Note: the PDK is modified. The flow below ran on ASAP7 with modified .lib files, in which the cells' delays, pin capacitances and power were randomly rescaled. The results are therefore not those of the original ASAP7. The other PDK files (.lef, .gds, wire RC) are unchanged.

--- src/rtl/dot_fetch_pkg.sv ---
// ---------------------------------------------------------------------------
// dot_fetch_pkg
// Shared definitions for the dot-product fetch engine (dot_row_col_fetch).
//   - state_t      : FSM state encoding (3 bits)
//   - accWidthOk() : constant function; true when the accumulator is wide
//                    enough to hold len full-width products without overflow
// ---------------------------------------------------------------------------
package dot_fetch_pkg;

    // FSM states of the fetch / multiply-accumulate sequencer.
    typedef enum logic [2:0] {
        IDLE   = 3'd0,
        REQ_A  = 3'd1,
        WAIT_A = 3'd2,
        REQ_B  = 3'd3,
        WAIT_B = 3'd4,
        MAC    = 3'd5,
        DONE   = 3'd6
    } state_t;

    // Each product needs 2*dataWidth bits and up to 2**lenWidth-1 of them are
    // summed, so lenWidth extra bits guarantee the sum never overflows.
    function automatic bit accWidthOk(input int accWidth,
                                      input int dataWidth,
                                      input int lenWidth);
        return accWidth >= (2 * dataWidth + lenWidth);
    endfunction

endpackage

--- src/rtl/dot_mac.sv ---
// ---------------------------------------------------------------------------
// dot_mac
// Accumulator register plus unsigned multiplier for the dot-product engine.
// Ports:
//   clk   in   rising-edge clock
//   rst   in   synchronous active-high reset, clears the accumulator
//   clr   in   clears the accumulator (start of a new dot product)
//   en    in   adds op_a*op_b to the accumulator this cycle
//   op_a  in   DATA_WIDTH unsigned operand
//   op_b  in   DATA_WIDTH unsigned operand
//   acc   out  ACC_WIDTH running sum
// ---------------------------------------------------------------------------
module dot_mac #(
    parameter int DATA_WIDTH = 8,
    parameter int ACC_WIDTH  = 24
) (
    input  logic                  clk,
    input  logic                  rst,
    input  logic                  clr,
    input  logic                  en,
    input  logic [DATA_WIDTH-1:0] op_a,
    input  logic [DATA_WIDTH-1:0] op_b,
    output logic [ACC_WIDTH-1:0]  acc
);

    logic [2*DATA_WIDTH-1:0] w_product;
    logic [ACC_WIDTH-1:0]    r_acc;

    // The full double-width product is kept and then zero-extended, so no
    // operand bits are ever lost before accumulation.
    assign w_product = op_a * op_b;

    // Accumulator: clear has priority over accumulate so that a start that
    // coincides with a stray enable still begins from zero.
    always_ff @(posedge clk) begin
        if (rst) begin
            r_acc <= '0;
        end else if (clr) begin
            r_acc <= '0;
        end else if (en) begin
            r_acc <= r_acc + ACC_WIDTH'(w_product);
        end
    end

    assign acc = r_acc;

endmodule

--- src/rtl/dot_row_col_fetch.sv ---
// ---------------------------------------------------------------------------
// dot_row_col_fetch
// Dot-product engine sitting downstream of the latency memory. On each start
// it fetches len strided A elements and len strided B elements (A before B,
// one request outstanding), multiply-accumulates the pairs and presents one
// result word.
// Ports:
//   clk, rst            clock, synchronous active-high reset
//   start               one-cycle request, only honoured in IDLE
//   a_base, a_stride    A element 0 address and per-element increment
//   b_base, b_stride    B element 0 address and per-element increment
//   len                 number of element pairs (0 allowed)
//   mem_init, mem_addr  read request pulse and address to memory
//   mem_busy, mem_data  memory busy flag and read data
//   busy                high while a dot product is in progress
//   done                one-cycle completion pulse
//   result              dot product, held until the next accepted start
// ---------------------------------------------------------------------------
module dot_row_col_fetch
    import dot_fetch_pkg::*;
#(
    parameter int ADDR_WIDTH = 8,
    parameter int DATA_WIDTH = 8,
    parameter int LEN_WIDTH  = 4,
    parameter int ACC_WIDTH  = 24
) (
    input  logic                  clk,
    input  logic                  rst,
    input  logic                  start,
    input  logic [ADDR_WIDTH-1:0] a_base,
    input  logic [ADDR_WIDTH-1:0] a_stride,
    input  logic [ADDR_WIDTH-1:0] b_base,
    input  logic [ADDR_WIDTH-1:0] b_stride,
    input  logic [LEN_WIDTH-1:0]  len,
    output logic                  mem_init,
    output logic [ADDR_WIDTH-1:0] mem_addr,
    input  logic                  mem_busy,
    input  logic [DATA_WIDTH-1:0] mem_data,
    output logic                  busy,
    output logic                  done,
    output logic [ACC_WIDTH-1:0]  result
);

    if (!accWidthOk(ACC_WIDTH, DATA_WIDTH, LEN_WIDTH)) begin : gAccWidthCheck
        $error("dot_row_col_fetch: ACC_WIDTH must be >= 2*DATA_WIDTH+LEN_WIDTH");
    end

    state_t                r_state;
    state_t                w_stateNext;
    logic [ADDR_WIDTH-1:0] r_aPtr;
    logic [ADDR_WIDTH-1:0] r_bPtr;
    logic [ADDR_WIDTH-1:0] r_aStride;
    logic [ADDR_WIDTH-1:0] r_bStride;
    logic [LEN_WIDTH-1:0]  r_len;
    logic [LEN_WIDTH-1:0]  r_idx;
    logic [DATA_WIDTH-1:0] r_opA;
    logic [DATA_WIDTH-1:0] r_opB;
    logic                  r_waitFirst;
    logic [ACC_WIDTH-1:0]  r_result;
    logic [ACC_WIDTH-1:0]  w_acc;
    logic                  w_accClr;
    logic                  w_accEn;
    logic                  w_lastPair;
    logic                  w_dataReady;

    // The index is widened by one bit before the compare so idx+1 can never
    // wrap back onto a small len.
    assign w_lastPair = (({1'b0, r_idx} + 1'b1) == {1'b0, r_len});

    // Memory asserts busy from a registered path, so the first wait cycle may
    // still show busy low from before the request; it is always skipped.
    assign w_dataReady = !r_waitFirst && !mem_busy;

    // State register.
    always_ff @(posedge clk) begin
        if (rst) begin
            r_state <= IDLE;
        end else begin
            r_state <= w_stateNext;
        end
    end

    // Next-state logic plus the accumulator controls. A start with len==0
    // skips every fetch and goes straight to DONE with a cleared accumulator.
    always_comb begin
        w_stateNext = r_state;
        w_accClr    = 1'b0;
        w_accEn     = 1'b0;
        case (r_state)
            IDLE: begin
                if (start) begin
                    w_accClr    = 1'b1;
                    w_stateNext = (len == '0) ? DONE : REQ_A;
                end
            end
            REQ_A:  w_stateNext = WAIT_A;
            WAIT_A: begin
                if (w_dataReady) begin
                    w_stateNext = REQ_B;
                end
            end
            REQ_B:  w_stateNext = WAIT_B;
            WAIT_B: begin
                if (w_dataReady) begin
                    w_stateNext = MAC;
                end
            end
            MAC: begin
                w_accEn     = 1'b1;
                w_stateNext = w_lastPair ? DONE : REQ_A;
            end
            DONE:    w_stateNext = IDLE;
            default: w_stateNext = IDLE;
        endcase
    end

    // Datapath registers: operand capture, pointer/index stepping and the
    // result latch. Inputs are copied at start so the requester is free to
    // change them afterwards. Pointers wrap naturally at ADDR_WIDTH bits.
    always_ff @(posedge clk) begin
        if (rst) begin
            r_aPtr      <= '0;
            r_bPtr      <= '0;
            r_aStride   <= '0;
            r_bStride   <= '0;
            r_len       <= '0;
            r_idx       <= '0;
            r_opA       <= '0;
            r_opB       <= '0;
            r_waitFirst <= 1'b0;
            r_result    <= '0;
        end else begin
            case (r_state)
                IDLE: begin
                    if (start) begin
                        r_aPtr    <= a_base;
                        r_bPtr    <= b_base;
                        r_aStride <= a_stride;
                        r_bStride <= b_stride;
                        r_len     <= len;
                        r_idx     <= '0;
                    end
                end
                REQ_A, REQ_B: begin
                    r_waitFirst <= 1'b1;
                end
                WAIT_A: begin
                    r_waitFirst <= 1'b0;
                    if (w_dataReady) begin
                        r_opA <= mem_data;
                    end
                end
                WAIT_B: begin
                    r_waitFirst <= 1'b0;
                    if (w_dataReady) begin
                        r_opB <= mem_data;
                    end
                end
                MAC: begin
                    r_aPtr <= r_aPtr + r_aStride;
                    r_bPtr <= r_bPtr + r_bStride;
                    r_idx  <= r_idx + 1'b1;
                end
                DONE: begin
                    r_result <= w_acc;
                end
                default: begin
                    r_waitFirst <= 1'b0;
                end
            endcase
        end
    end

    dot_mac #(
        .DATA_WIDTH (DATA_WIDTH),
        .ACC_WIDTH  (ACC_WIDTH)
    ) u_mac (
        .clk  (clk),
        .rst  (rst),
        .clr  (w_accClr),
        .en   (w_accEn),
        .op_a (r_opA),
        .op_b (r_opB),
        .acc  (w_acc)
    );

    // Outputs. The address follows whichever operand is being fetched and is
    // stable for the whole request because pointers only move in MAC. In
    // DONE the accumulator already holds the final sum, so it is forwarded
    // directly; from then on the latched copy keeps the value.
    assign mem_init = (r_state == REQ_A) || (r_state == REQ_B);
    assign mem_addr = ((r_state == REQ_B) || (r_state == WAIT_B)) ? r_bPtr : r_aPtr;
    assign busy     = (r_state != IDLE) && (r_state != DONE);
    assign done     = (r_state == DONE);
    assign result   = (r_state == DONE) ? w_acc : r_result;

endmodule
--- config.mk ---
export PLATFORM = asap7
export DESIGN_NAME = dot_row_col_fetch
export DESIGN_NICKNAME = d
export VERILOG_FILES = /design/src/rtl/dot_fetch_pkg.sv /design/src/rtl/dot_mac.sv /design/src/rtl/dot_row_col_fetch.sv
export SDC_FILE = /design/constraint.sdc
export NUM_CORES = 1
export LEC_CHECK = 0
export BC_NLDM_LIB_FILES = /design/modified/asap7sc7p5t_AO_RVT_FF_nldm_211120.lib /design/modified/asap7sc7p5t_INVBUF_RVT_FF_nldm_220122.lib /design/modified/asap7sc7p5t_OA_RVT_FF_nldm_211120.lib /design/modified/asap7sc7p5t_SIMPLE_RVT_FF_nldm_211120.lib /design/modified/asap7sc7p5t_SEQ_RVT_FF_nldm_220123.lib
export BUFFER_PORTS_ARGS = -buffer_cell BUFx2_ASAP7_75t_R
export CAP_MARGIN = 25
export CORE_UTILIZATION = 55
export CORNER = BC
export CTS_BUF_LIST = BUFx8_ASAP7_75t_R
export DETAILED_ROUTE_END_ITERATION = 8
export GPL_ROUTABILITY_DRIVEN = 0
export PLACE_DENSITY = 0.82
export SYNTH_ARGS = -nofsm -noshare
export SYNTH_HDL_FRONTEND = slang
export SYNTH_HIERARCHICAL = 1
export SYNTH_MINIMUM_KEEP_SIZE = 0
export SYNTH_SLANG_ARGS = --single-unit
--- constraint.sdc ---
# times in ps, capacitances in fF
create_clock -name clk -period 540 [get_ports clk]
set_input_delay 108 -clock clk [delete_from_list [all_inputs] [get_ports clk]]
set_output_delay 108 -clock clk [all_outputs]
set_load 2 [all_outputs]
--- asap7_excerpts/config.mk ---
# From asap7/config.mk (excerpt)
# A value set with ?= is a default, which the design's own settings replace.
export DONT_USE_CELLS          = *x1p*_ASAP7* *xp*_ASAP7*
export DONT_USE_CELLS          += SDF* ICG*
export IO_PLACER_H             ?= M4
export IO_PLACER_V             ?= M5
export MIN_ROUTING_LAYER       ?= M2
export MIN_CLK_ROUTING_LAYER   ?= M4
export MAX_ROUTING_LAYER       ?= M7
--- asap7_excerpts/tech.lef ---
# From asap7/lef/asap7_tech_1x_201209.lef (excerpt)
LAYER M2
  TYPE ROUTING ;
  DIRECTION HORIZONTAL ;
  WIDTH 0.018 ;
  PITCH 0.045 0.036 ;
END M2
LAYER M3
  TYPE ROUTING ;
  DIRECTION VERTICAL ;
  PITCH 0.036 ;
  WIDTH 0.018 ;
END M3
LAYER M4
  TYPE ROUTING ;
  DIRECTION HORIZONTAL ;
  PITCH 0.048 ;
  WIDTH 0.024 ;
END M4
LAYER M5
  TYPE ROUTING ;
  DIRECTION VERTICAL ;
  PITCH 0.048 ;
  WIDTH 0.024 ;
END M5
LAYER M6
  TYPE ROUTING ;
  DIRECTION HORIZONTAL ;
  PITCH 0.064 ;
  WIDTH 0.032 ;
END M6
LAYER M7
  TYPE ROUTING ;
  DIRECTION VERTICAL ;
  PITCH 0.064 ;
  WIDTH 0.032 ;
  TYPE ROUTING ;
  DIRECTION VERTICAL ;
END M7
# From asap7/lef/asap7sc7p5t_28_R_1x_220121a.lef (excerpt)
SITE asap7sc7p5t
  CLASS CORE ;
  SIZE 0.054 BY 0.270 ;
END asap7sc7p5t
--- asap7_excerpts/setRC.tcl ---
# From asap7/setRC.tcl (excerpt)
# kohm/um and fF/um, for estimates until the routed wires are extracted.
set_layer_rc -layer M2 -resistance 4.62311E-02 -capacitance 1.84542E-01
set_layer_rc -layer M3 -resistance 3.63251E-02 -capacitance 1.53955E-01
set_layer_rc -layer M4 -resistance 2.03083E-02 -capacitance 1.89434E-01
set_layer_rc -layer M5 -resistance 1.93005E-02 -capacitance 1.71593E-01
set_layer_rc -layer M6 -resistance 1.18619E-02 -capacitance 1.76146E-01
set_layer_rc -layer M7 -resistance 1.25311E-02 -capacitance 1.47030E-01
set_wire_rc -signal -resistance 3.23151E-02 -capacitance 1.73323E-01
set_wire_rc -clock -resistance 5.13971E-02 -capacitance 1.44549E-01
--- asap7_excerpts/modified/cells.lib ---
/* Modified .lib (not the original ASAP7 values) */
/* Excerpt of the modified library that the flow read. Cells: for some kinds of gate, the type with
   the most total area after synthesis (run 1). Some cells of the worst setup path after layout (run
   1) are included. Delay tables are given for some arcs of that path, cut to the rows and columns
   near its slews and loads. Where several tables fit an arc's edges, the slowest sets its delay;
   tables that set no delay on this path are left out. The other tables are samples, cut to their
   first index points. Units and nominal conditions, the same in each file, are given once. Other
   cells, attributes and tables are omitted. */
/* /design/modified/asap7sc7p5t_AO_RVT_FF_nldm_211120.lib (modified) */
library (asap7sc7p5t_AO_RVT_FF_nldm_211120) {
  delay_model : table_lookup;
  capacitive_load_unit (1,ff);
  leakage_power_unit : "1pW";
  time_unit : "1ps";
  voltage_unit : "1V";
  nom_voltage : 0.77;
  lu_table_template (delay_template_7x7_x1) {
    variable_1 : input_net_transition;
    variable_2 : total_output_net_capacitance;
  }
  cell (AO21x1_ASAP7_75t_R) {
    area : 0.08748;
    leakage_power () {
      value : 92.6771;
    }
    pin (Y) {
      direction : output;
      function : "(A1 * A2) + (B)";
      timing () {
        related_pin : "A1";
        timing_sense : positive_unate;
        timing_type : combinational;
        cell_rise (delay_template_7x7_x1) {
          index_1 ("5, 10, 20");
          index_2 ("0.72, 1.44, 2.88");
          values ( \
            "14.5205, 17.1992, 21.9972", \
            "15.5544, 18.2375, 23.0291", \
            "17.2662, 19.9984, 24.841" \
          );
        }
      }
    }
    pin (A1) {
      direction : input;
      capacitance : 0.570407;
    }
    pin (A2) {
      direction : input;
      capacitance : 0.583439;
    }
    pin (B) {
      direction : input;
      capacitance : 0.583706;
    }
  }
}
/* /design/modified/asap7sc7p5t_INVBUF_RVT_FF_nldm_220122.lib (modified) */
library (asap7sc7p5t_INVBUF_RVT_FF_nldm_211120) {
  lu_table_template (delay_template_7x7_x1) {
    variable_1 : input_net_transition;
    variable_2 : total_output_net_capacitance;
  }
  cell (BUFx2_ASAP7_75t_R) {
    area : 0.0729;
    leakage_power () {
      value : 73.9318;
    }
    pin (Y) {
      direction : output;
      function : "A";
    }
    pin (A) {
      direction : input;
      capacitance : 0.473174;
    }
  }
  cell (BUFx3_ASAP7_75t_R) {
    area : 0.08748;
    pin (Y) {
      direction : output;
      function : "A";
      timing () {
        related_pin : "A";
        timing_sense : positive_unate;
        timing_type : combinational;
        cell_fall (delay_template_7x7_x1) {
          index_1 ("5, 10, 20, 40");
          index_2 ("1.44, 2.88, 5.76, 11.52");
          values ( \
            "12.4188, 14.0614, 16.8321, 21.7258", \
            "14.065, 15.7088, 18.4726, 23.3682", \
            "17.211, 18.8509, 21.6199, 26.5286", \
            "21.886, 23.6574, 26.5492, 31.5544" \
          );
        }
      }
    }
    pin (A) {
      direction : input;
      capacitance : 0.568681;
    }
  }
  cell (INVx1_ASAP7_75t_R) {
    area : 0.04374;
    leakage_power () {
      value : 44.6842;
    }
    pin (Y) {
      direction : output;
      function : "!A";
      timing () {
        related_pin : "A";
        timing_sense : negative_unate;
        timing_type : combinational;
        cell_rise (delay_template_7x7_x1) {
          index_1 ("10, 20, 40, 80");
          index_2 ("1.44, 2.88, 5.76");
          values ( \
            "15.7026, 22.5329, 36.1362", \
            "20.6827, 28.773, 42.3834", \
            "27.5413, 38.3789, 54.7894", \
            "37.2145, 51.6612, 73.7539" \
          );
        }
      }
    }
    pin (A) {
      direction : input;
      capacitance : 0.587996;
    }
  }
}
/* /design/modified/asap7sc7p5t_OA_RVT_FF_nldm_211120.lib (modified) */
library (asap7sc7p5t_OA_RVT_FF_nldm_211120) {
  lu_table_template (delay_template_7x7_x1) {
    variable_1 : input_net_transition;
    variable_2 : total_output_net_capacitance;
  }
  cell (OA211x2_ASAP7_75t_R) {
    area : 0.11664;
    leakage_power () {
      value : 162.608;
    }
    pin (Y) {
      direction : output;
      function : "(A1 * B * C) + (A2 * B * C)";
    }
    pin (A1) {
      direction : input;
      capacitance : 0.616929;
    }
    pin (A2) {
      direction : input;
      capacitance : 0.650278;
    }
    pin (B) {
      direction : input;
      capacitance : 0.498199;
    }
    pin (C) {
      direction : input;
      capacitance : 0.509878;
    }
  }
  cell (OA31x2_ASAP7_75t_R) {
    area : 0.2187;
    pin (Y) {
      direction : output;
      function : "(A1 * B1) + (A2 * B1) + (A3 * B1)";
      timing () {
        related_pin : "A1";
        timing_sense : positive_unate;
        timing_type : combinational;
        cell_fall (delay_template_7x7_x1) {
          index_1 ("5, 10, 20");
          index_2 ("2.88, 5.76");
          values ( \
            "32.8285, 39.7733", \
            "34.3504, 41.3064", \
            "37.0396, 43.9746" \
          );
        }
      }
    }
    pin (A1) {
      direction : input;
      capacitance : 1.11362;
    }
    pin (A2) {
      direction : input;
      capacitance : 1.11853;
    }
    pin (A3) {
      direction : input;
      capacitance : 1.32091;
    }
    pin (B1) {
      direction : input;
      capacitance : 0.634027;
    }
  }
}
/* /design/modified/asap7sc7p5t_SIMPLE_RVT_FF_nldm_211120.lib (modified) */
library (asap7sc7p5t_SIMPLE_RVT_FF_nldm_250407) {
  lu_table_template (delay_template_7x7) {
    variable_1 : input_net_transition;
    variable_2 : total_output_net_capacitance;
  }
  power_lut_template (power_template_7x7) {
    variable_1 : input_transition_time;
    variable_2 : total_output_net_capacitance;
  }
  cell (AND2x2_ASAP7_75t_R) {
    area : 0.08748;
    cell_leakage_power : 147.137;
    leakage_power () {
      value : 147.137;
    }
    pin (Y) {
      direction : output;
      function : "(A * B)";
      timing () {
        related_pin : "B";
        timing_sense : positive_unate;
        timing_type : combinational;
        cell_rise (delay_template_7x7) {
          index_1 ("5, 10");
          index_2 ("1.44, 2.88, 5.76");
          values ( \
            "14.2615, 16.7227, 20.9545", \
            "15.6873, 18.1377, 22.3826" \
          );
        }
      }
    }
    pin (A) {
      direction : input;
      capacitance : 0.588148;
    }
    pin (B) {
      direction : input;
      capacitance : 0.600091;
    }
  }
  cell (FAx1_ASAP7_75t_R) {
    area : 0.20412;
    cell_leakage_power : 132.341;
    leakage_power () {
      value : 132.341;
    }
    pin (CON) {
      direction : output;
      function : "(!A * !B) + (!A * !CI) + (!B * !CI)";
      timing () {
        related_pin : "A";
        timing_sense : negative_unate;
        timing_type : combinational;
        when : "(B * !CI)";
        cell_rise (delay_template_7x7) {
          index_1 ("20, 40, 80");
          index_2 ("0.72, 1.44, 2.88");
          values ( \
            "18.2354, 22.1036, 29.7718", \
            "22.0716, 26.5132, 34.6509", \
            "27.6115, 32.9245, 42.4864" \
          );
        }
      }
      internal_power () {
        related_pin : "CI";
        rise_power (power_template_7x7) {
          index_1 ("5, 10");
          index_2 ("0.72, 1.44, 2.88");
          values ( \
            "0.727297, 0.732306, 0.735995", \
            "0.716594, 0.724449, 0.731233" \
          );
        }
      }
    }
    pin (SN) {
      direction : output;
      function : "(A * B * !CI) + (A * !B * CI) + (!A * B * CI) + (!A * !B * !CI)";
    }
    pin (A) {
      direction : input;
      capacitance : 1.92068;
    }
    pin (B) {
      direction : input;
      capacitance : 2.10746;
    }
    pin (CI) {
      direction : input;
      capacitance : 1.55221;
    }
  }
  cell (NAND2x1_ASAP7_75t_R) {
    area : 0.08748;
    cell_leakage_power : 60.6089;
    leakage_power () {
      value : 60.6089;
    }
    pin (Y) {
      direction : output;
      function : "(!A) + (!B)";
      timing () {
        related_pin : "A";
        timing_sense : negative_unate;
        timing_type : combinational;
        cell_rise (delay_template_7x7) {
          index_1 ("5, 10, 20");
          index_2 ("0.72, 1.44");
          values ( \
            "9.84877, 12.3916", \
            "11.9304, 14.4884", \
            "15.6138, 18.6574" \
          );
        }
      }
      internal_power () {
        related_pin : "B";
        rise_power (power_template_7x7) {
          index_1 ("5, 10");
          index_2 ("0.72, 1.44, 2.88");
          values ( \
            "0.31597, 0.345458, 0.372438", \
            "0.288184, 0.313767, 0.343524" \
          );
        }
      }
    }
    pin (A) {
      direction : input;
      capacitance : 1.11135;
    }
    pin (B) {
      direction : input;
      capacitance : 1.11297;
    }
  }
  cell (NOR2x1_ASAP7_75t_R) {
    area : 0.08748;
    cell_leakage_power : 48.1665;
    leakage_power () {
      value : 48.1665;
    }
    pin (Y) {
      direction : output;
      function : "(!A * !B)";
      timing () {
        related_pin : "A";
        timing_sense : negative_unate;
        timing_type : combinational;
        cell_rise (delay_template_7x7) {
          index_1 ("5, 10");
          index_2 ("0.72, 1.44");
          values ( \
            "11.395, 14.5675", \
            "13.4417, 16.7155" \
          );
        }
      }
    }
    pin (A) {
      direction : input;
      capacitance : 0.893341;
    }
    pin (B) {
      direction : input;
      capacitance : 0.905436;
    }
  }
  cell (OR3x1_ASAP7_75t_R) {
    area : 0.08748;
    cell_leakage_power : 109.21;
    leakage_power () {
      value : 109.21;
    }
    pin (Y) {
      direction : output;
      function : "(A) + (B) + (C)";
      timing () {
        related_pin : "B";
        timing_sense : positive_unate;
        timing_type : combinational;
        cell_fall (delay_template_7x7) {
          index_1 ("10, 20, 40");
          index_2 ("0.72, 1.44, 2.88");
          values ( \
            "22.0995, 24.8875, 29.5234", \
            "24.4975, 27.2832, 31.929", \
            "28.3264, 31.2038, 36.0017" \
          );
        }
      }
    }
    pin (A) {
      direction : input;
      capacitance : 0.581789;
    }
    pin (B) {
      direction : input;
      capacitance : 0.545736;
    }
    pin (C) {
      direction : input;
      capacitance : 0.575179;
    }
  }
  cell (XNOR2x2_ASAP7_75t_R) {
    area : 0.16038;
    cell_leakage_power : 145.103;
    leakage_power () {
      value : 145.103;
    }
    pin (Y) {
      direction : output;
      function : "(A * B) + (!A * !B)";
      timing () {
        related_pin : "B";
        timing_sense : non_unate;
        timing_type : combinational;
        cell_rise (delay_template_7x7) {
          index_1 ("10, 20");
          index_2 ("1.44, 2.88");
          values ( \
            "22.4004, 24.7345", \
            "25.1138, 27.4464" \
          );
        }
      }
    }
    pin (A) {
      direction : input;
      capacitance : 1.08224;
    }
    pin (B) {
      direction : input;
      capacitance : 1.01434;
    }
  }
}
/* /design/modified/asap7sc7p5t_SEQ_RVT_FF_nldm_220123.lib (modified) */
library (asap7sc7p5t_SEQ_RVT_FF_nldm_220123) {
  lu_table_template (delay_template_7x7) {
    variable_1 : input_net_transition;
    variable_2 : total_output_net_capacitance;
  }
  power_lut_template (passive_power_template_7x1) {
    variable_1 : input_transition_time;
  }
  cell (DFFHQNx1_ASAP7_75t_R) {
    area : 0.2916;
    leakage_power () {
      value : 164.261;
    }
    pin (QN) {
      direction : output;
      function : "IQN";
      timing () {
        related_pin : "CLK";
        timing_sense : non_unate;
        timing_type : rising_edge;
        cell_rise (delay_template_7x7) {
          index_1 ("5, 10, 20");
          index_2 ("0.72, 1.44");
          values ( \
            "41.8561, 45.9869", \
            "43.8065, 47.8879", \
            "46.9857, 51.119" \
          );
        }
      }
    }
    pin (CLK) {
      direction : input;
      capacitance : 0.433268;
      internal_power () {
        when : "(!D * !QN)";
        fall_power (passive_power_template_7x1) {
          index_1 ("5, 10, 20");
          values ( \
            "0.897824, 0.890577, 0.884126" \
          );
        }
      }
    }
    pin (D) {
      direction : input;
      capacitance : 0.51572;
    }
    ff (IQN,IQNN) {
      clocked_on : "CLK";
      next_state : "!D";
    }
  }
}
The following results are with the modified .lib, not the original.
; Use of the excerpt's cells after synthesis (run 1)
[synth_cell_usage]
columns = cell_type, count, total_area_um2
row1 = DFFHQNx1, 108, 31.493
row2 = FAx1, 49, 10.002
row3 = NAND2x1, 101, 8.835
row4 = OA211x2, 68, 7.932
row5 = AND2x2, 84, 7.348
row6 = XNOR2x2, 44, 7.057
row7 = INVx1, 121, 5.293
row8 = BUFx2, 64, 4.666
row9 = NOR2x1, 47, 4.112
row10 = AO21x1, 45, 3.937
row11 = OR3x1, 20, 1.750
row12 = OA31x2, 4, 0.875
row13 = BUFx3, 1, 0.087
row14 = types not in the excerpt (31), 220, 27.031
row15 = all cells, 976, 120.416

; Cell delays on the worst setup path of the routed design (run 1)
; With extracted wires. A load is pins plus wire; the timer also models wire resistance, so a delay can differ from the table's value at that load.
[layout_launch]
path_kind = register -> register
launch_clk_at_ps = 43.0
[layout_arcs]
columns = cell_type, arc, edges, input_wire_delay_ps, in_slew_ps, fanout, output_load_fF, cell_delay_ps
row1 = DFFHQNx1, CLK->QN, rise->rise, 0.0, 16.1, 2, 1.42, 49.7
row2 = INVx1, A->Y, rise->fall, 0.1, 21.2, 1, 0.58, 12.5
row3 = BUFx3, A->Y, fall->fall, 0.0, 14.3, 4, 3.03, 17.1
row4 = BUFx3, A->Y, fall->fall, 0.3, 8.9, 1, 1.25, 13.5
row5 = AND2x4, B->Y, fall->fall, 0.1, 5.6, 2, 2.36, 12.9
row6 = FAx1, CI->CON, fall->rise, 0.2, 6.8, 2, 2.39, 23.3
row7 = FAx1, CON->SN, rise->fall, 0.0, 42.5, 1, 0.88, 15.2
row8 = INVx1, A->Y, fall->rise, 0.1, 22.3, 1, 2.02, 24.8
row9 = FAx1, A->SN, rise->rise, 0.1, 31.7, 1, 0.67, 30.0
row10 = INVx1, A->Y, rise->fall, 0.0, 27.8, 1, 2.09, 23.9
row11 = FAx1, A->CON, fall->rise, 0.2, 30.7, 1, 0.65, 19.9
row12 = INVx1, A->Y, rise->fall, 0.0, 28.6, 1, 2.14, 24.5
row13 = FAx1, B->CON, fall->rise, 0.1, 31.3, 3, 2.78, 34.3
row14 = FAx1, CON->SN, rise->fall, 0.0, 49.4, 1, 0.62, 14.3
row15 = BUFx3, A->Y, fall->fall, 0.0, 22.3, 3, 3.44, 19.9
row16 = OA31x2, A1->Y, fall->fall, 0.3, 9.8, 3, 3.63, 35.7
row17 = OA221x2, B2->Y, fall->fall, 1.0, 27.3, 1, 0.78, 46.5
row18 = OA31x2, B1->Y, fall->fall, 0.1, 13.7, 1, 0.58, 33.7
row19 = OR3x1, B->Y, fall->fall, 0.0, 12.2, 2, 1.22, 24.6
row20 = OR3x1, A->Y, fall->fall, 0.0, 12.0, 2, 2.08, 26.3
row21 = OA21x2, A1->Y, fall->fall, 0.4, 17.1, 1, 1.03, 31.4
row22 = XNOR2x2, B->Y, fall->rise, 0.1, 11.7, 1, 0.66, 21.6
row23 = AND2x2, B->Y, rise->rise, 0.0, 7.2, 1, 0.58, 13.4
[layout_capture]
t_arrival_ps = 615.2
t_required_ps = 572.8
path_slack_ps = -42.5

The following results are with the modified .lib, not the original.
==> results.md, run 1 <==
- Number of warnings issued by yosys: 33
- Cell Area, Synth: approximately 120 µm²
- Ports placed on the boundary: 83
- Origin of the worst min-delay path: u_mac/acc[19]$_SDFFE_PP0P_
- Port Buf Inserts: 82
- Initial core utilization: a little under three fifths
- Maximum operating frequency: 1720 MHz
- Type of the worst setup path: register to register
- Horizontal die dimension: around 17 µm
- Worst-path clk slew: between 15 and 20 ps
- Global-route wire length before repair: between 3 and 4 mm
- Clock Latency Late Sink: between 40 and 50 ps
- Pre-CTS WS: -69.7 ps
- Chip Height: 16.8 µm
- Number of buffers between clock root and the deepest sink: 2
- Post-CTS Hold Fix Bufs: 0
- Post-route insts no fill: roughly 1200
- Die footprint: 282 µm²
- Initial detailed-routing violation count: around 250
- Area growth from synthesis to layout: 15.8%
- Start of the worst register-to-register path: r_opA[6]$_SDFFE_PP0P_
- Sequential share of the synthesized area: between 20% and 30%
- RSZ-0062 raised after global routing: yes
- # setup viols final: 11
- Synth async-reset ratio: 0%
- Half-perimeter wire length after detailed placement: between 1.5 and 2 mm
- Via count of the first global-routing pass: 8065
- R2R depth: 20
- Slew at the pin closest to its max-slew limit: 163 ps
- Final period util: 108%
- GRT Total Usage: 9.67%
- Critical path data arrival time: 615 ps
- Time the final worst path needs with I/O delays and setup: between 500 and 600 ps
- Required time worst endpoint: 573 ps
- Count of unique library cells instantiated by Yosys: between 40 and 50
- Number of antenna cells inserted: 0
- Most used flip-flop cell after synthesis: DFFHQNx1
- Avg Inst Size Synth: between 0.1 and 0.15 µm²
- Layout filler cell count: 1066
- Placeable Area: approximately 210 µm²
- Final #Nets: between 1000 and 1500
- Maxcap violations: 0
- Final routed wire length divided by cell count: about 1.8 µm
- Power, Total: around 0.0011 W
- Worst setup slack for register-to-register paths: -42 ps
- Standby leakage power: roughly 120 nW
- Run status: finished with violations
- Class of the tightest hold or removal check: register to register
- Clock tree from TritonCTS: built
- Final count of hold timing violations: 0
- Detail Route Antenna Nets: 0
- Inst Count DP: around 1200
- Final setup skew: about 5.4 ps
- IR Drop Worst-Case VDD: about 2.2 mV
- Vias/cell: just under 7
- Net Count, Synth: between 1000 and 1500
- Worst Hold Endpoint: u_mac/acc[19]$_SDFFE_PP0P_
- Cell depth of the worst hold path: 1
- Worst-case headroom to the max-slew limit: 49.2%
- Power per unit of standard cell area: 7590 nW/µm²
- Cts bufs inserted: 9
- Final worst-path setup slack: -42.5 ps
- Number of remaining DRC errors: 0
- Clk sink count: between 100 and 150
- Number of placement rows: 54
- First-pass DRT Iterations: 4
- DR vias: between 8000 and 9000
- Root Buffer: BUFx8
- Count of final max-slew check failures: 0
- Element type at the critical path start: register
- Number of instances in the synthesized netlist: slightly below 1000
- Number of register bits inferred by synthesis: roughly 110
- Pin count of the biggest net entering global routing: 42
- Kind of end point of the critical path: register
- Fraction of final layout cells with drive strength greater than 1: ~52%
- Critical path peak fanout: 4
- Failing checks: negative setup slack
- Final WL: between 2 and 2.5 mm
- Total congestion overflow after global routing: 0
- Reg-to-Reg End: u_mac/acc[18]$_SDFFE_PP0P_
- Maximum level of the CTS H-tree: 3
logic make-up after synthesis:
kind of cell	count (synthesis)	synth area share (%)
and+or+nand+nor	303	22.4
AOI/OAI and AO/OA	210	19.9
buffers and inverters	202	9.94
DFF	108	26.2
xor gates and xnor gates	78	10.4
adders and majority gates	75	11.1
routing by layer:
metal  wire [µm]  share of wire [%]  GRT usage, %
M2           841                 38          22.2
M3          1130                 51          20.2
M4           189                8.5          2.24
M5            61                2.7          2.15
M6             0                  0             0
M7             0                  0             0
timing repair:
action	4_1_cts	5_1_grt
pin swaps	18	15
endpoints found under the setup margin	12	12
gates resized for setup	13	5
setup buffers	15	12
cells in the mapped netlist (2+ instances only):
| master | number | share of area, % |
|---|---|---|
| INVx1 | 121 | 4.4 |
| DFFHQNx1 | 108 | 26 |
| NAND2x1 | 101 | 7.3 |
| AND2x2 | 84 | 6.1 |
| OA211x2 | 68 | 6.6 |
| BUFx2 | 64 | 3.9 |
| FAx1 | 49 | 8.3 |
| NOR2x1 | 47 | 3.4 |
| AO21x1 | 45 | 3.3 |
| OA21x2 | 45 | 3.8 |
| XNOR2x2 | 44 | 5.9 |
| XOR2x2 | 33 | 4.4 |
| MAJx2 | 26 | 2.8 |
| OR3x1 | 20 | 1.5 |
| OR2x2 | 18 | 1.3 |
| AND3x1 | 15 | 1.1 |
| AOI21x1 | 12 | 1.2 |
| AO32x1 | 10 | 0.97 |
| AND4x1 | 7 | 0.59 |
| AOI211x1 | 6 | 0.87 |
| OA22x2 | 6 | 0.73 |
| BUFx6f | 5 | 0.61 |
| BUFx4f | 4 | 0.39 |
| OA222x2 | 4 | 0.58 |
| OA31x2 | 4 | 0.73 |
| INVx2 | 3 | 0.15 |
| NOR3x1 | 3 | 0.40 |
| OAI21x1 | 3 | 0.29 |
| OR4x1 | 3 | 0.25 |
| AND3x2 | 2 | 0.17 |
| INVx4 | 2 | 0.15 |
| OA221x2 | 2 | 0.39 |
registers in the layout (all words and copies together) (netlist names):
name,cells
r_result,24
u_mac/acc,24
r_aPtr,8
r_aStride,8
r_bPtr,8
r_bStride,8
r_opA,8
r_opB,8
r_idx,4
r_len,4
r_state,3
r_waitFirst,1
metrics by stage:
stage               setup TNS [ps]  instance area [µm²]  util, %  hold WS (ps)
floorplan                     -224                  121        -          49.7
CTS                           -288                  138     64.3          54.9
global placement              -427                  134     62.3          52.6
global route                  -590                  140     64.9          57.7
detailed placement            -521                  134     62.3          54.6
finish                        -339                  140     64.9          54.2
placed cells by master (no fill, tap or decap), drive strengths merged, types with 3 or more instances in the layout:
| master | count |
|---|---|
| MAJ | 26 |
| OAI21 | 3 |
| AND2 | 85 |
| OA21 | 45 |
| AOI21 | 12 |
| OR3 | 21 |
| XOR2 | 33 |
| BUF | 234 |
| FA | 49 |
| NAND2 | 101 |
| OA31 | 4 |
| OR2 | 18 |
| AND4 | 7 |
| OA22 | 6 |
| AO32 | 10 |
| NOR2 | 47 |
| AOI211 | 6 |
| INV | 133 |
| DFFHQN | 108 |
| XNOR2 | 45 |
| AND3 | 17 |
| AO21 | 46 |
| OR4 | 3 |
| OA211 | 68 |
| OA222 | 4 |
| NOR3 | 3 |
worst max path at each step:
stage | slack, ps | depth (start not counted) | end | startpoint
after CTS | -38 | 20 | u_mac/acc[18]$_SDFFE_PP0P_ | r_opB[5]$_SDFFE_PP0P_
after global placement | -62 | 18 | u_mac/acc[18]$_SDFFE_PP0P_ | r_opA[4]$_SDFFE_PP0P_
after global routing | -67 | 19 | u_mac/acc[18]$_SDFFE_PP0P_ | r_opA[5]$_SDFFE_PP0P_
final | -42 | 20 | u_mac/acc[18]$_SDFFE_PP0P_ | r_opA[6]$_SDFFE_PP0P_
after floorplan | -52 | 18 | u_mac/acc[18]$_SDFFE_PP0P_ | r_opA[5]$_SDFFE_PP0P_
after detailed placement | -70 | 17 | u_mac/acc[18]$_SDFFE_PP0P_ | r_opA[5]$_SDFFE_PP0P_
critical path: stages (launching register included):
cell and delay (ps):
DFFHQNx1 50, INVx1 13, BUFx3 17, BUFx3 13
AND2x4 13, FAx1 39, INVx1 25, FAx1 30
INVx1 24, FAx1 20, INVx1 25, FAx1 49
BUFx3 20, OA31x2 36, OA221x2 46, OA31x2 34
OR3x1 25, OR3x1 26, OA21x2 31, XNOR2x2 22
AND2x2 13
cell type report:
type | instances | area [µm²] | share of cell area, %
Timing Repair Buffer | 224 | 18.9 | 13.6
Clock buffer | 10 | 1.75 | 1.25
Clock inverter | 6 | 0.671 | 0.481
Tap cell | 108 | 3.15 | 2.26
Multi-Input combinational cell | 666 | 77.6 | 55.6
Sequential cell | 108 | 31.5 | 22.6
Inverter | 127 | 5.89 | 4.22
power breakdown:
group          internal [W]  switching, W  leakage, nW  total, W
combinational      0.000210      0.000170         98.1  0.000380
sequential         0.000444     0.0000494         19.3  0.000493
clock             0.0000811      0.000104         2.05  0.000185
(Power assumes the default switching activity.)
==> run 2: changes to the inputs <==
--- a/config.mk
+++ b/config.mk
@@ -5,15 +5,16 @@
 export SDC_FILE = /design/constraint.sdc
 export NUM_CORES = 1
 export LEC_CHECK = 0
+export ABC_CLOCK_PERIOD_IN_PS = 540
 export BC_NLDM_LIB_FILES = /design/modified/asap7sc7p5t_AO_RVT_FF_nldm_211120.lib /design/modified/asap7sc7p5t_INVBUF_RVT_FF_nldm_220122.lib /design/modified/asap7sc7p5t_OA_RVT_FF_nldm_211120.lib /design/modified/asap7sc7p5t_SIMPLE_RVT_FF_nldm_211120.lib /design/modified/asap7sc7p5t_SEQ_RVT_FF_nldm_220123.lib
 export BUFFER_PORTS_ARGS = -buffer_cell BUFx2_ASAP7_75t_R
 export CAP_MARGIN = 25
-export CORE_UTILIZATION = 55
+export CORE_UTILIZATION = 53
 export CORNER = BC
 export CTS_BUF_LIST = BUFx8_ASAP7_75t_R
 export DETAILED_ROUTE_END_ITERATION = 8
 export GPL_ROUTABILITY_DRIVEN = 0
-export PLACE_DENSITY = 0.82
+export PLACE_DENSITY = 0.8
 export SYNTH_ARGS = -nofsm -noshare
 export SYNTH_HDL_FRONTEND = slang
 export SYNTH_HIERARCHICAL = 1
The following results are with the modified .lib, not the original.
==> run 2 against run 1 <==
  * The flow still finishes with violations (negative setup slack)
  * Via count rose by 0.82%
  * Utilization shrank 1.8 points
  * Clock power decreased by 3%
  * Cell area up 0.90%
  * Global-route usage decreased by 0.17 points
  * Register-to-register slack improved by 3 ps
  * Flip-flop and latch count unchanged
  * Clock-buffer cell count down 1
  * Critical endpoint unchanged
==> results.md, run 2 (synthesis gave the netlist of run 1 again) <==
- Run status: finished with violations (unchanged)
- Failing checks: negative setup slack (unchanged)
- DP Area: 134 µm² (about the same)
- Power per unit of standard cell area: 7530 nW/µm² (was 7590 nW/µm²)
- Total congestion overflow after global routing: 0 (unchanged)
- Fraction of final layout cells with drive strength greater than 1: 53.0% (was 52.3%)
- Maxcap violations: 0 (unchanged)
- Port Buf Inserts: 82 (unchanged)
- Number of placement rows: 55 (was 54)
- # setup viols final: 9 (was 11)
- Type of the worst setup path: register to register (unchanged)
- Detail Route Antenna Nets: 0 (unchanged)
- Via count of the first global-routing pass: 7916 (was 8065)
- Leading cell types in the layout, fill and taps excluded: BUFx3 (139), INVx1 (109), DFFHQNx1 (108) (was BUFx3 (133), INVx1 (112), DFFHQNx1 (108))
- Placeable Area: 223 µm² (was 215 µm²)
- Final period util: 107% (was 108%)
- Area growth from synthesis to layout: 16.9% (was 15.8%)
- Critical path data arrival time: 613 ps (was 615 ps)
- Design Area, Final: 141 µm² (was 140 µm²)
- Final count of hold timing violations: 0 (unchanged)
- Worst-case headroom to the max-slew limit: 56.4% (was 49.2%)
- Number of remaining DRC errors: 0 (unchanged)
- Initial detailed-routing violation count: 187 (was 252)
- Root Buffer: BUFx8 (unchanged)
- Horizontal die dimension: 17.1 µm (was 16.8 µm)
- Pin count of the biggest net entering global routing: 41 (was 42)
- Total length of routed M4 wires: 190 µm (was 189 µm)
- IR Drop Worst-Case VDD: 2.48 mV (was 2.19 mV)
- Maximum operating frequency: 1730 MHz (was 1720 MHz)
- Final worst-path setup slack: -39.3 ps (was -42.5 ps)
- Post-CTS Hold Fix Bufs: 0 (unchanged)
- Time the final worst path needs with I/O delays and setup: 579 ps (was 582 ps)
- GRT Total Usage: 9.50% (was 9.67%)
- Kind of end point of the critical path: register (unchanged)
- Clock tree from TritonCTS: built (unchanged)
- Worst-path clk slew: 15 ps (was 16 ps)
- Maximum level of the CTS H-tree: 3 (unchanged)
- Final setup skew: 3.45 ps (was 5.43 ps)
- DR vias: 8567 (was 8497)
- Half-perimeter wire length after detailed placement: 1.73 mm (was 1.76 mm)
- Critical path peak fanout: 4 (unchanged)
- Global-route wire length before repair: 3.64 mm (was 3.66 mm)
- Class of the tightest hold or removal check: register to register (unchanged)
- Standby leakage power: 120 nW (was 119 nW)
- Count of final max-slew check failures: 0 (unchanged)
- Ports placed on the boundary: 83 (unchanged)
- Clk sink count: 108 (unchanged)
- Required time worst endpoint: 574 ps (was 573 ps)
- Number of buffers between clock root and the deepest sink: 2 (unchanged)
- Final routed wire length divided by cell count: 1.77 µm (was 1.78 µm)
- Vias/cell: 6.81 (was 6.80)
- Chip Height: 17.1 µm (was 16.8 µm)
- DR WL M3: 1.11 mm (was 1.13 mm)
- Post-route insts no fill: 1258 (was 1249)
- Die footprint: 291 µm² (was 282 µm²)
- First-pass DRT Iterations: 4 (unchanged)
- Leading cell type in the layout, fill and taps excluded: BUFx3 (unchanged)
- Cts bufs inserted: 9 (unchanged)
- Clock Latency Late Sink: 44 ps (was 45 ps)
- RSZ-0062 raised after global routing: yes (unchanged)
- Final #Nets: 1240 (was 1233)
- Post-route M2 wirelength: 879 µm (was 841 µm)
- Slew at the pin closest to its max-slew limit: 140 ps (was 163 ps)
- Initial core utilization: 54.0% (was 56.0%)
- Inst Count DP: 1213 (was 1206)
- Number of antenna cells inserted: 0 (unchanged)
- Final WL: 2.23 mm (was 2.22 mm)
- Element type at the critical path start: register (unchanged)
-- run 2: stage by stage --
step | setup slack (ps) | setup TNS (ps) | power (W) | utilization (%) | hold WS [ps]
final | -39.3 | -285 | 0.00106 | 63.1 | 54.0
after global routing | -62.5 | -572 | 0.00109 | 63.1 | 58.5
after CTS | -49.0 | -291 | 0.00106 | 62.8 | 54.0
after detailed placement | -62.4 | -414 | 0.000882 | 60.3 | 53.8
after floorplan | -51.8 | -224 | 0.000826 | - | 49.7
after global placement | -46.6 | -330 | 0.000878 | 60.3 | 52.4
-- run 2: worst max-delay path, stage by stage (launching register included) --
cell and delay (ps):
DFFHQNx1 47, INVx1 14, BUFx3 17, AND2x4 14
FAx1 32, INVx1 22, FAx1 42, INVx1 22
FAx1 31, INVx1 23, FAx1 57, OA31x2 52
OA221x2 46, OA31x2 34, OR3x1 24, OR3x1 24
OA21x2 30, XNOR2x2 22, AND2x2 13
-- run 2: final timing paths --
kind | from | end | slack, ps | depth (start not counted)
hold / removal | u_mac/acc[19]$_SDFFE_PP0P_ | u_mac/acc[19]$_SDFFE_PP0P_ | 54 | 1
setup / recovery | r_opB[7]$_SDFFE_PP0P_ | u_mac/acc[18]$_SDFFE_PP0P_ | -39 | 18
setup reg to reg | r_opB[7]$_SDFFE_PP0P_ | u_mac/acc[18]$_SDFFE_PP0P_ | -39 | 18
hold reg to reg | u_mac/acc[19]$_SDFFE_PP0P_ | u_mac/acc[19]$_SDFFE_PP0P_ | 54 | 1
-- run 2: what timing repair did --
action | CTS | global route
resized for setup | 17 | 5
pin swaps | 37 | 26
setup endpoints to repair | 11 | 13
setup buffers | 23 | 6
-- run 2: where the power goes --
| group | internal [W] | leakage (nW) | switching, W |
|---|---|---|---|
| clock | 0.0000755 | 1.95 | 0.000104 |
| combinational | 0.000214 | 99.1 | 0.000175 |
| sequential | 0.000444 | 19.3 | 0.0000481 |
-- run 2: layer usage --
layer | part of all wire (%) | vias to the layer above | track usage [%]
M1 | - | 3389 | -
M2 | 39 | 4683 | 22.9
M3 | 50 | 437 | 19.5
M4 | 8.5 | 58 | 2.10
M5 | 2.3 | 0 | 1.70
M6 | 0 | 0 | 0
M7 | 0 | - | 0
-- run 2: final cells by class --
type / count / area (µm²)
Multi-Input combinational cell: 666 / 77.7
Timing Repair Buffer: 231 / 19.7
Inverter: 127 / 5.93
Clock buffer: 9 / 1.57
Fill cell: 1071 / 82.2
Tap cell: 110 / 3.21
Sequential cell: 108 / 31.5
Clock inverter: 7 / 1.15
